===== src/rtl/io_map_pkg.sv =====
// Address map and SRAM strobe encodings shared by the I/O manager and its decoder.
package io_map_pkg;

    localparam logic [15:0] RLED_ADDR = 16'hFFF0;
    localparam logic [15:0] GLED_ADDR = 16'hFFF1;
    localparam logic [15:0] IO_BASE   = 16'hFFF0;

    // Bit positions inside sram_control = {ce_n, oe_n, we_n, ub_n, lb_n}
    localparam int CE_BIT = 4;
    localparam int OE_BIT = 3;
    localparam int WE_BIT = 2;
    localparam int UB_BIT = 1;
    localparam int LB_BIT = 0;

    localparam logic [4:0] SRAM_IDLE = 5'b11111;
    localparam logic [4:0] SRAM_RD   = 5'b00100;
    localparam logic [4:0] SRAM_WR   = 5'b01000;

endpackage


===== src/rtl/io_addr_decoder.sv =====
// Splits the CPU address space into SRAM and I/O, and flags writes to the LED registers.
module io_addr_decoder
    import io_map_pkg::*;
(
    input  logic [15:0] direcciones_cpu,
    input  logic        oe,
    output logic        sram_sel,
    output logic        rled_we,
    output logic        gled_we
);

    logic io_sel;

    assign io_sel   = (direcciones_cpu >= IO_BASE);
    assign sram_sel = !io_sel;
    assign rled_we  = oe && (direcciones_cpu == RLED_ADDR);
    assign gled_we  = oe && (direcciones_cpu == GLED_ADDR);

endmodule


===== src/rtl/io_manager_unit.sv =====
// Memory-mapped I/O manager: SRAM strobe generation, SRAM address pass-through and LED registers.
module io_manager_unit
    import io_map_pkg::*;
(
    input  logic        clk,
    input  logic        reset,
    input  logic [15:0] direcciones_cpu,
    input  logic [15:0] led_data,
    input  logic        oe,
    output logic [4:0]  sram_control,
    output logic [9:0]  r_led,
    output logic [7:0]  g_led,
    output logic [17:0] direcciones
);

    logic       sram_sel;
    logic       rled_we;
    logic       gled_we;
    logic [9:0] r_led_reg;
    logic [7:0] g_led_reg;
    logic       unused_data_hi;

    io_addr_decoder u_decoder (
        .direcciones_cpu (direcciones_cpu),
        .oe              (oe),
        .sram_sel        (sram_sel),
        .rled_we         (rled_we),
        .gled_we         (gled_we)
    );

    // The board only wires A15..A0; the upper SRAM address pins stay low.
    assign direcciones = {2'b00, direcciones_cpu};

    // Reset gates the strobes combinationally so the SRAM deselects in the same cycle.
    always_comb begin
        sram_control = SRAM_IDLE;
        if (!reset && sram_sel) begin
            sram_control = oe ? SRAM_WR : SRAM_RD;
        end
    end

    always_ff @(posedge clk) begin
        if (reset) begin
            r_led_reg <= '0;
            g_led_reg <= '0;
        end else begin
            if (rled_we) begin
                r_led_reg <= led_data[9:0];
            end
            if (gled_we) begin
                g_led_reg <= led_data[7:0];
            end
        end
    end

    assign r_led = r_led_reg;
    assign g_led = g_led_reg;

    // Data bits above the widest LED register carry no meaning here.
    assign unused_data_hi = ^led_data[15:10];

endmodule


===== config.mk =====
export PLATFORM = asap7
export DESIGN_NAME = io_manager_unit
export DESIGN_NICKNAME = d
export VERILOG_FILES = /design/src/rtl/io_map_pkg.sv /design/src/rtl/io_addr_decoder.sv /design/src/rtl/io_manager_unit.sv
export SDC_FILE = /design/constraint.sdc
export NUM_CORES = 1
export LEC_CHECK = 0
export BUFFER_PORTS_ARGS = -buffer_cell BUFx2_ASAP7_75t_R
export CELL_PAD_IN_SITES_DETAIL_PLACEMENT = 1
export CELL_PAD_IN_SITES_GLOBAL_PLACEMENT = 1
export CORE_ASPECT_RATIO = 1.75
export CORE_MARGIN = 0.75
export CORE_UTILIZATION = 30
export CORNER = TC
export CTS_BUF_LIST = BUFx16f_ASAP7_75t_R
export DETAILED_ROUTE_END_ITERATION = 8
export GPL_TIMING_DRIVEN = 0
export PLACE_DENSITY_LB_ADDON = 0.2
export RECOVER_POWER = 100
export SYNTH_ARGS = -nofsm -noshare
export SYNTH_HDL_FRONTEND = slang
export SYNTH_SLANG_ARGS = --single-unit

===== constraint.sdc =====
# times in ps, capacitances in fF
create_clock -name clk -period 345 [get_ports clk]
set_input_delay 69 -clock clk [delete_from_list [all_inputs] [get_ports clk]]
set_output_delay 69 -clock clk [all_outputs]
set_load 5 [all_outputs]

==> flow_metrics.py, run 1 <==
metrics = {
    "sta": {
        "min_period_ps": 330,
        "hold_viol_final": 0,
        "fmax_mhz": 3030,
        "finalSetupTns_ps": 0,
        "setup_ws_ps": 15.2,
        "timing.final.max_slew_violations": 0,
        "worst_pin_slew_ps": 65.7,
        "setup_viol": 0,
        "fin_worst_skew_ps": 0,
        "rsz0062_at_grt": "no",
        "fin_hold_ws_ps": 75.1,
        "timing.final.crit_share": 0.956,
        "slew_headroom": 0.795,
    },
    "synth": {
        "synthArstFlopShare": 0,
        "yosysTopAreaCell": "DFFHQNx1",
        "synth-seq-cells": 18,
        "yosys_warnings": 1,
        "synth_area_leaders": "DFFHQNx1 (35%), BUFx2 (13%), AND5x1 (7.8%)",
        "syn_area_um2": 15.0,
        "synthCells": 131,
        "synth_top_area_frac": 0.350,
        "yosys-top-cells-count": "BUFx2 (27), INVx1 (21), DFFHQNx1 (18)",
        "synth_ff_type": "DFFHQNx1",
        "seq_area_frac_synth": 0.350,
        "synth_cell_types": 20,
        "synth_area_per_cell_um2": 0.115,
        "synth.most_common_cell": "BUFx2",
    },
    "die": {
        "die_w_um": 6.85,
        "die_h_um": 10.9,
        "rows": 34,
        "die-area_um2": 74.4,
        "core_area_um2": 48.6,
        "floorplan.initialDensity": 0.309,
        "ios": 76,
    },
    "setup_path": {
        "start_kind": "input pin",
        "required_ps": 276,
        "end_kind": "output port",
        "crit_path_start": "direcciones_cpu[9]",
        "crit_type": "input pin to output port",
        "ff2ff_path_depth": 2,
        "r2r-start": "r_led[2]",
        "arrival_ps": 261,
        "crit_fanout": 10,
    },
    "worst_hold_path": {
        "min_from": "led_data[2]",
        "holdPathStages": 3,
        "hp-class": "input pin to flip-flop",
    },
    "layout": {
        "antenna_cells": 0,
        "stdcell_count": 269,
        "largest_reg_flops": 10,
        "final_area_um2": 22.8,
        "area_growth_pct": 51.9,
        "drive_gt1_frac": 0.612,
        "fin_nets": 238,
        "fillCellCount": 369,
    },
    "placement": {
        "place_congestion": 0.557,
        "place_inst": 266,
        "port-buffer-count": 66,
        "placed_area_um2": 21.9,
        "pre_cts_slack_ps": 7.62,
        "place_hpwl_um": 364,
    },
    "clock_network": {
        "clock_latency_ps": 35,
        "cts_tree": "built",
        "htree_levels": 1,
        "cts.sinks": 18,
        "root_buffer": "BUFx16f",
        "clock_path_buffers": 2,
        "numCtsBuffers": 3,
        "clkTransAtPathRegs_ps": 9,
        "postCtsHoldBufs": 0,
    },
    "detailed_routing": {
        "avgRoutedWirePerCell_um": 1.59,
        "ant_nets": 0,
        "drt-total-wl_um": 427,
        "vias": 1422,
        "post-route-drc-count": 0,
        "drt_iter0_drc": 54,
        "firstDrtPassIters": 2,
        "viasPerCell": 5.29,
    },
    "global_route": {
        "grt_max_degree": 11,
        "grt_use_total": 0.0716,
        "grt_pass1_vias": 1566,
        "grt_pass1_wl_um": 694,
        "overflow": 0,
    },
    "power_and_ir_drop": {
        "powerDensity_nw_per_um2": 7680,
        "p_leak_uw": 0.0214,
        "peakVddDrop_mv": 4.62,
    },
    "outcome": {
        "outcome": "finished, final reports clean",
    },
    "run": {
        "cap_violations": 0,
    },
}
-- final cells by class --
class	count	area, um2	area share
Buffer	28	2.11	0.0927
Timing Repair Buffer	66	4.81	0.211
Multi-Input combinational cell	62	6.63	0.291
Inverter	22	0.977	0.0428
Clock buffer	3	0.962	0.0422
Tap cell	68	1.98	0.0869
Tie cell	2	0.0875	0.00383
Sequential cell	18	5.25	0.230
-- repair_timing --
item                                    CTS  global route
gates resized for setup                   0             1
setup buffers                             0             0
endpoints found under the setup margin    0             2
-- metal layers --
metal,part of all wire,global-route usage,wire [um]
M3,0.52,0.160,221
M7,0,0,0
M5,0.044,0.0329,19
M2,0.34,0.123,147
M6,0,0,0
M4,0.091,0.0296,39
-- kinds of logic (layout without fill, tap and decap cells) --
kind of cell,count (synthesis),in the layout,share of synthesized area
buffers and inverters,50,119,0.206
and+or+nand+nor,43,43,0.306
AOI/OAI and AO/OA,19,19,0.136
DFF,18,18,0.350
other,1,2,0.00291
-- metrics by stage --
| stage | power (uW) | util |
|---|---|---|
| floorplan | 81.1 | - |
| global placement | 93.0 | 0.450 |
| detailed placement | 93.4 | 0.450 |
| CTS | 176 | 0.470 |
| global route | 179 | 0.470 |
| finish | 175 | 0.470 |
-- final timing paths --
kind,slack [ps],to
max reg2reg,240,r_led[2]
max,15,sram_control[3]
min,75,r_led[2]
min reg2reg,76,r_led[4]
-- worst max-delay path, cell delays in order --
cell    delay (ps)
BUFx2           15
AND4x1          36
AND2x2          25
BUFx2           28
AO21x2          32
OR2x4           26
BUFx2           27
-- cells in the final DEF, fill, tap and decap left out --
cell type / synthesis / routed
BUFx2: 27 / 93
INVx1: 21 / 21
DFFHQNx1: 18 / 18
NOR2x1: 10 / 10
AND5x1: 10 / 10
AO21x2: 8 / 9
OR5x1: 9 / 9
OA211x2: 9 / 9
AND4x1: 3 / 3
AND2x2: 3 / 3
BUFx16f: 0 / 3
OR2x4: 2 / 2
OR4x1: 1 / 2
TIELOx1: 1 / 2
INVx2: 1 / 1
NAND3x1: 1 / 1
NAND2x1: 1 / 1
BUFx6f: 1 / 1
OR4x2: 2 / 1
AND4x2: 1 / 1
AO21x1: 2 / 1
-- power breakdown --
| part | total (uW) | leakage [uW] | internal, uW | switching (uW) |
|---|---|---|---|---|
| sequential | 62.7 | 0.00393 | 62.7 | 0.000319 |
| combinational | 29.4 | 0.0160 | 12.6 | 16.8 |
| clock | 83.2 | 0.00153 | 60.1 | 23.0 |
| total | 175 | 0.0214 | 135 | 39.8 |
Note: power is estimated with default switching activity, not from simulation.
==> inputs of run 2 (changes only) <==
- CORE_ASPECT_RATIO: 1.75 -> unset
==> run 2 against run 1 <==
Net effect: critical path depth did not move; fmax fell by 1.9%; final cell count fell by 6.7%; routed wire length fell by 4.7%; core utilization fell by 0.17 points; die area fell by 1.1%; clock skew did not move; largest power group unchanged.
==> flow_metrics.py, run 2 (synthesis results as in run 1) <==
metrics = {
    "outcome": {
        "outcome": "finished, final reports clean",
    },
    "clock_network": {
        "clkTransAtPathRegs_ps": 9,
        "cts.sinks": 18,
        "postCtsHoldBufs": 0,
        "cts_tree": "built",
        "numCtsBuffers": 3,
        "clock_path_buffers": 2,
        "cts_setup_buffers": 0,
        "clock_latency_ps": 35,
        "htree_levels": 1,
        "root_buffer": "BUFx16f",
        "cts_resized": 0,
    },
    "setup_path": {
        "crit_type": "input pin to output port",
        "crit_path_start": "direcciones_cpu[9]",
        "r2r_slack_ps": 239,
        "start_kind": "input pin",
        "r2r-start": "g_led[3]",
        "crit_end": "sram_control[2]",
        "arrival_ps": 267,
        "crit_fanout": 10,
        "ff2ff_path_depth": 2,
        "timing.rr.end": "g_led[3]",
        "required_ps": 276,
        "end_kind": "output port",
    },
    "sta": {
        "rsz0062_at_grt": "no",
        "fin_worst_skew_ps": 0,
        "fmax_mhz": 2970,
        "slew_headroom": 0.795,
        "timing.final.crit_share": 0.975,
        "fin_hold_ws_ps": 73.9,
        "finalSetupTns_ps": 0,
        "hold_viol_final": 0,
        "setup_viol": 0,
        "worst_pin_slew_ps": 65.7,
        "setup_ws_ps": 8.79,
        "min_period_ps": 336,
        "timing.final.max_slew_violations": 0,
    },
    "layout": {
        "antenna_cells": 0,
        "multiInputGateArea_um2": 6.60,
        "final_area_um2": 22.2,
        "drive_gt1_frac": 0.597,
        "final_common_cell": "BUFx2",
        "area_growth_pct": 47.7,
        "fin_nets": 238,
        "layout_common_cells": "BUFx2 (94), INVx1 (22), DFFHQNx1 (18)",
        "fillCellCount": 354,
        "seqCellArea_um2": 5.25,
        "largest_reg_flops": 10,
    },
    "detailed_routing": {
        "viasPerCell": 5.63,
        "dr_wl_m3_um": 190,
        "wl_m4_um": 35,
        "post-route-drc-count": 0,
        "vias": 1414,
        "ant_nets": 0,
        "wl_m2_um": 157,
        "drt_iter0_drc": 14,
        "drt-total-wl_um": 407,
        "avgRoutedWirePerCell_um": 1.62,
        "firstDrtPassIters": 2,
    },
    "worst_hold_path": {
        "hp-class": "input pin to flip-flop",
        "min_from": "led_data[2]",
    },
    "placement": {
        "placed_area_um2": 21.3,
        "pre_cts_slack_ps": 9.30,
        "place_hpwl_um": 344,
        "port-buffer-count": 66,
        "place_congestion": 0.520,
    },
    "global_route": {
        "grt_use_total": 0.0716,
        "overflow": 0,
        "grt_max_degree": 11,
        "grt_pass1_wl_um": 689,
        "grt_pass1_vias": 1518,
    },
    "power_and_ir_drop": {
        "p_leak_uw": 0.0211,
        "peakVddDrop_mv": 2.01,
        "powerDensity_nw_per_um2": 7910,
    },
    "die": {
        "die-area_um2": 73.5,
        "die_h_um": 8.58,
        "rows": 25,
        "ios": 76,
        "core_area_um2": 47.4,
        "die_w_um": 8.58,
        "floorplan.initialDensity": 0.317,
    },
    "run": {
        "cap_violations": 0,
    },
}
## run 2: cell types whose count changed in the layout (fill, tap and decap cells not counted)
cell and change:
INVx1 +1, BUFx2 +1, AND4x1 +1, AO21x1 +1, AND4x2 -1, BUFx6f -1
INVx2 -1, AO21x2 -1
## run 2: routing by layer
metal,up-vias,share of wire,global-route usage
M7,-,0,0
M6,0,0,0
M5,0,0.057,0.0392
M4,28,0.086,0.0263
M3,93,0.47,0.141
M2,713,0.39,0.142
M1,580,-,-
## run 2: cell type report
| type | count | area share |
|---|---|---|
| Tap cell | 50 | 0.0657 |
| Timing Repair Buffer | 66 | 0.217 |
| Clock buffer | 3 | 0.0434 |
| Inverter | 22 | 0.0434 |
| Sequential cell | 18 | 0.237 |
| Buffer | 28 | 0.0920 |
| Multi-Input combinational cell | 62 | 0.298 |
| Tie cell | 2 | 0.00394 |
## run 2: worst max-delay path, stage by stage
cell    delay, ps
BUFx2          15
AND4x1         36
AND2x2         24
BUFx2          29
AO21x1         34
OR2x4          31
BUFx2          27
## run 2: per-stage QoR
| step | cells | util | power [uW] |
|---|---|---|---|
| global placement | 248 | 0.450 | 93.0 |
| detailed placement | 248 | 0.450 | 93.4 |
| floorplan | 132 | - | 81.1 |
| CTS | 251 | 0.470 | 176 |
| finish | 251 | 0.468 | 175 |
| global route | 251 | 0.468 | 179 |
## run 2: power breakdown
group | leakage [uW] | internal, uW | switching [uW]
sequential | 0.00393 | 62.7 | 0.000312
clock | 0.00153 | 60.2 | 23.4
combinational | 0.0156 | 12.4 | 16.8
## run 2: worst min-delay path by stage
stage / cells after the start / slack (ps) / to
global placement: 2 / 75 / r_led[2]
detailed placement: 2 / 75 / r_led[2]
CTS: 3 / 73 / r_led[2]
finish: 3 / 74 / r_led[2]
global route: 3 / 74 / r_led[2]
floorplan: 2 / 71 / r_led[2]
==> inputs of run 3 (changes only) <==
- CTS_BUF_LIST: BUFx16f_ASAP7_75t_R -> BUFx2_ASAP7_75t_R BUFx4_ASAP7_75t_R BUFx8_ASAP7_75t_R
- CTS_CLUSTER_SIZE: unset -> 14
==> run 3 against run 2 <==
Net effect: final area fell by 3.4%; clock skew did not move; die area did not move; largest cell class unchanged; sequential cell count did not move; critical endpoint unchanged; first-iteration DRC count fell by 71%; combinational power barely moved; clock power fell by 67%; largest power group is now sequential cells; routed wire length fell by 0.25%.
==> flow_metrics.py, run 3 (synthesis results as in run 1) <==
metrics = {
    "outcome": {
        "outcome": "finished, final reports clean",
    },
    "global_route": {
        "grt_pass1_vias": 1522,
        "use_m3": 0.142,
        "grt_max_degree": 11,
        "grt_pass1_wl_um": 682,
        "grt_use_total": 0.0707,
        "use_m4": 0.0258,
        "overflow": 0,
        "busiest_layer": "M3",
        "use_m2": 0.139,
    },
    "sta": {
        "min_period_ps": 336,
        "finalSetupTns_ps": 0,
        "hold_viol_final": 0,
        "fmax_mhz": 2970,
        "rsz0062_at_grt": "no",
        "timing.final.max_slew_violations": 0,
        "setup_viol": 0,
        "fin_worst_skew_ps": 0,
        "worst_pin_slew_ps": 64.1,
        "timing.final.crit_share": 0.975,
        "slew_headroom": 0.800,
    },
    "layout": {
        "fillCellCount": 355,
        "final_area_um2": 21.4,
        "drive_gt1_frac": 0.597,
        "final_common_cell": "BUFx2",
        "layout_common_cells": "BUFx2 (97), INVx1 (22), DFFHQNx1 (18)",
        "multiInputGateArea_um2": 6.60,
        "largest_reg_flops": 10,
        "seqCellArea_um2": 5.25,
        "stdcell_count": 251,
        "fin_nets": 238,
        "area_growth_pct": 42.7,
        "antenna_cells": 0,
    },
    "setup_path": {
        "timing.rr.end": "g_led[3]",
        "end_kind": "output port",
        "crit_fanout": 10,
        "start_kind": "input pin",
        "crit_type": "input pin to output port",
        "r2r-start": "g_led[3]",
        "r2r_slack_ps": 236,
        "ff2ff_path_depth": 2,
        "required_ps": 276,
        "arrival_ps": 267,
    },
    "clock_network": {
        "htree_levels": 1,
        "cts_resized": 0,
        "clkTransAtPathRegs_ps": 29,
        "numCtsBuffers": 3,
        "postCtsHoldBufs": 0,
        "cts_tree": "built",
        "root_buffer": "BUFx2",
        "cts_setup_buffers": 0,
        "clock_latency_ps": 44,
        "clock_path_buffers": 2,
        "cts.sinks": 18,
    },
    "detailed_routing": {
        "vias": 1433,
        "post-route-drc-count": 0,
        "ant_nets": 0,
        "firstDrtPassIters": 3,
        "drt-total-wl_um": 406,
        "drt_iter0_drc": 4,
        "avgRoutedWirePerCell_um": 1.62,
        "viasPerCell": 5.71,
    },
    "die": {
        "die_w_um": 8.58,
        "ios": 76,
        "die-area_um2": 73.5,
        "rows": 25,
        "core_area_um2": 47.4,
        "floorplan.initialDensity": 0.317,
        "die_h_um": 8.58,
    },
    "power_and_ir_drop": {
        "p_leak_uw": 0.0198,
        "powerDensity_nw_per_um2": 5490,
        "peakVddDrop_mv": 1.04,
    },
    "placement": {
        "place_congestion": 0.520,
        "placed_area_um2": 21.3,
        "place_inst": 248,
        "place_hpwl_um": 344,
        "port-buffer-count": 66,
    },
    "worst_hold_path": {
        "holdPathStages": 3,
        "min_from": "led_data[2]",
        "whs_endpoint": "r_led[2]",
        "hp-class": "input pin to flip-flop",
    },
    "run": {
        "cap_violations": 0,
    },
}
==> run 3: changes by cell type in the layout (fill, tap and decap cells not counted) <==
cell	before	now
BUFx2	94	97
BUFx16f	3	0
==> run 3: report_power, final <==
group | switching (uW) | total, uW | leakage (uW) | internal (uW)
registers | 0.000312 | 61.2 | 0.00393 | 61.2
logic | 16.7 | 29.1 | 0.0156 | 12.4
clock network | 18.3 | 27.4 | 0.000205 | 9.11
total | 35.0 | 118 | 0.0198 | 82.7
==> run 3: layout make-up <==
type                            count  area share
Tap cell                           50      0.0680
Inverter                           22      0.0449
Tie cell                            2     0.00408
Clock buffer                        3      0.0102
Buffer                             28      0.0952
Sequential cell                    18       0.245
Multi-Input combinational cell     62       0.308
Timing Repair Buffer               66       0.224
==> run 3: how the worst max path moves through the flow <==
stage | to | slack [ps] | start
global placement | sram_control[2] | 11 | direcciones_cpu[9]
global route | sram_control[2] | 0.4 | direcciones_cpu[14]
finish | sram_control[2] | 9 | direcciones_cpu[9]
detailed placement | sram_control[2] | 9 | direcciones_cpu[9]
floorplan | sram_control[2] | 30 | direcciones_cpu[9]
CTS | sram_control[2] | 8 | direcciones_cpu[9]
==> run 3: through the flow <==
step                worst slack (ps)  hold slack [ps]   util  power (uW)
finish                          8.71             59.8  0.452         118
global route                   0.421             58.8  0.452         120
CTS                             8.47             58.9  0.455         118
detailed placement              9.30             74.9  0.450        93.4
global placement                11.4             75.2  0.450        93.0
floorplan                       30.1             71.3      -        81.1
==> run 3: critical path: stages <==
cell and delay [ps]:
BUFx2 15, AND4x1 36, AND2x2 24, BUFx2 28, AO21x1 34, OR2x4 31
BUFx2 27
==> run 3: per-layer routing <==
layer | vias to the layer above | wire (um)
M4 | 28 | 34
M2 | 737 | 155
M3 | 88 | 194
M5 | 0 | 22
M6 | 0 | 0
M1 | 580 | -
M7 | - | 0
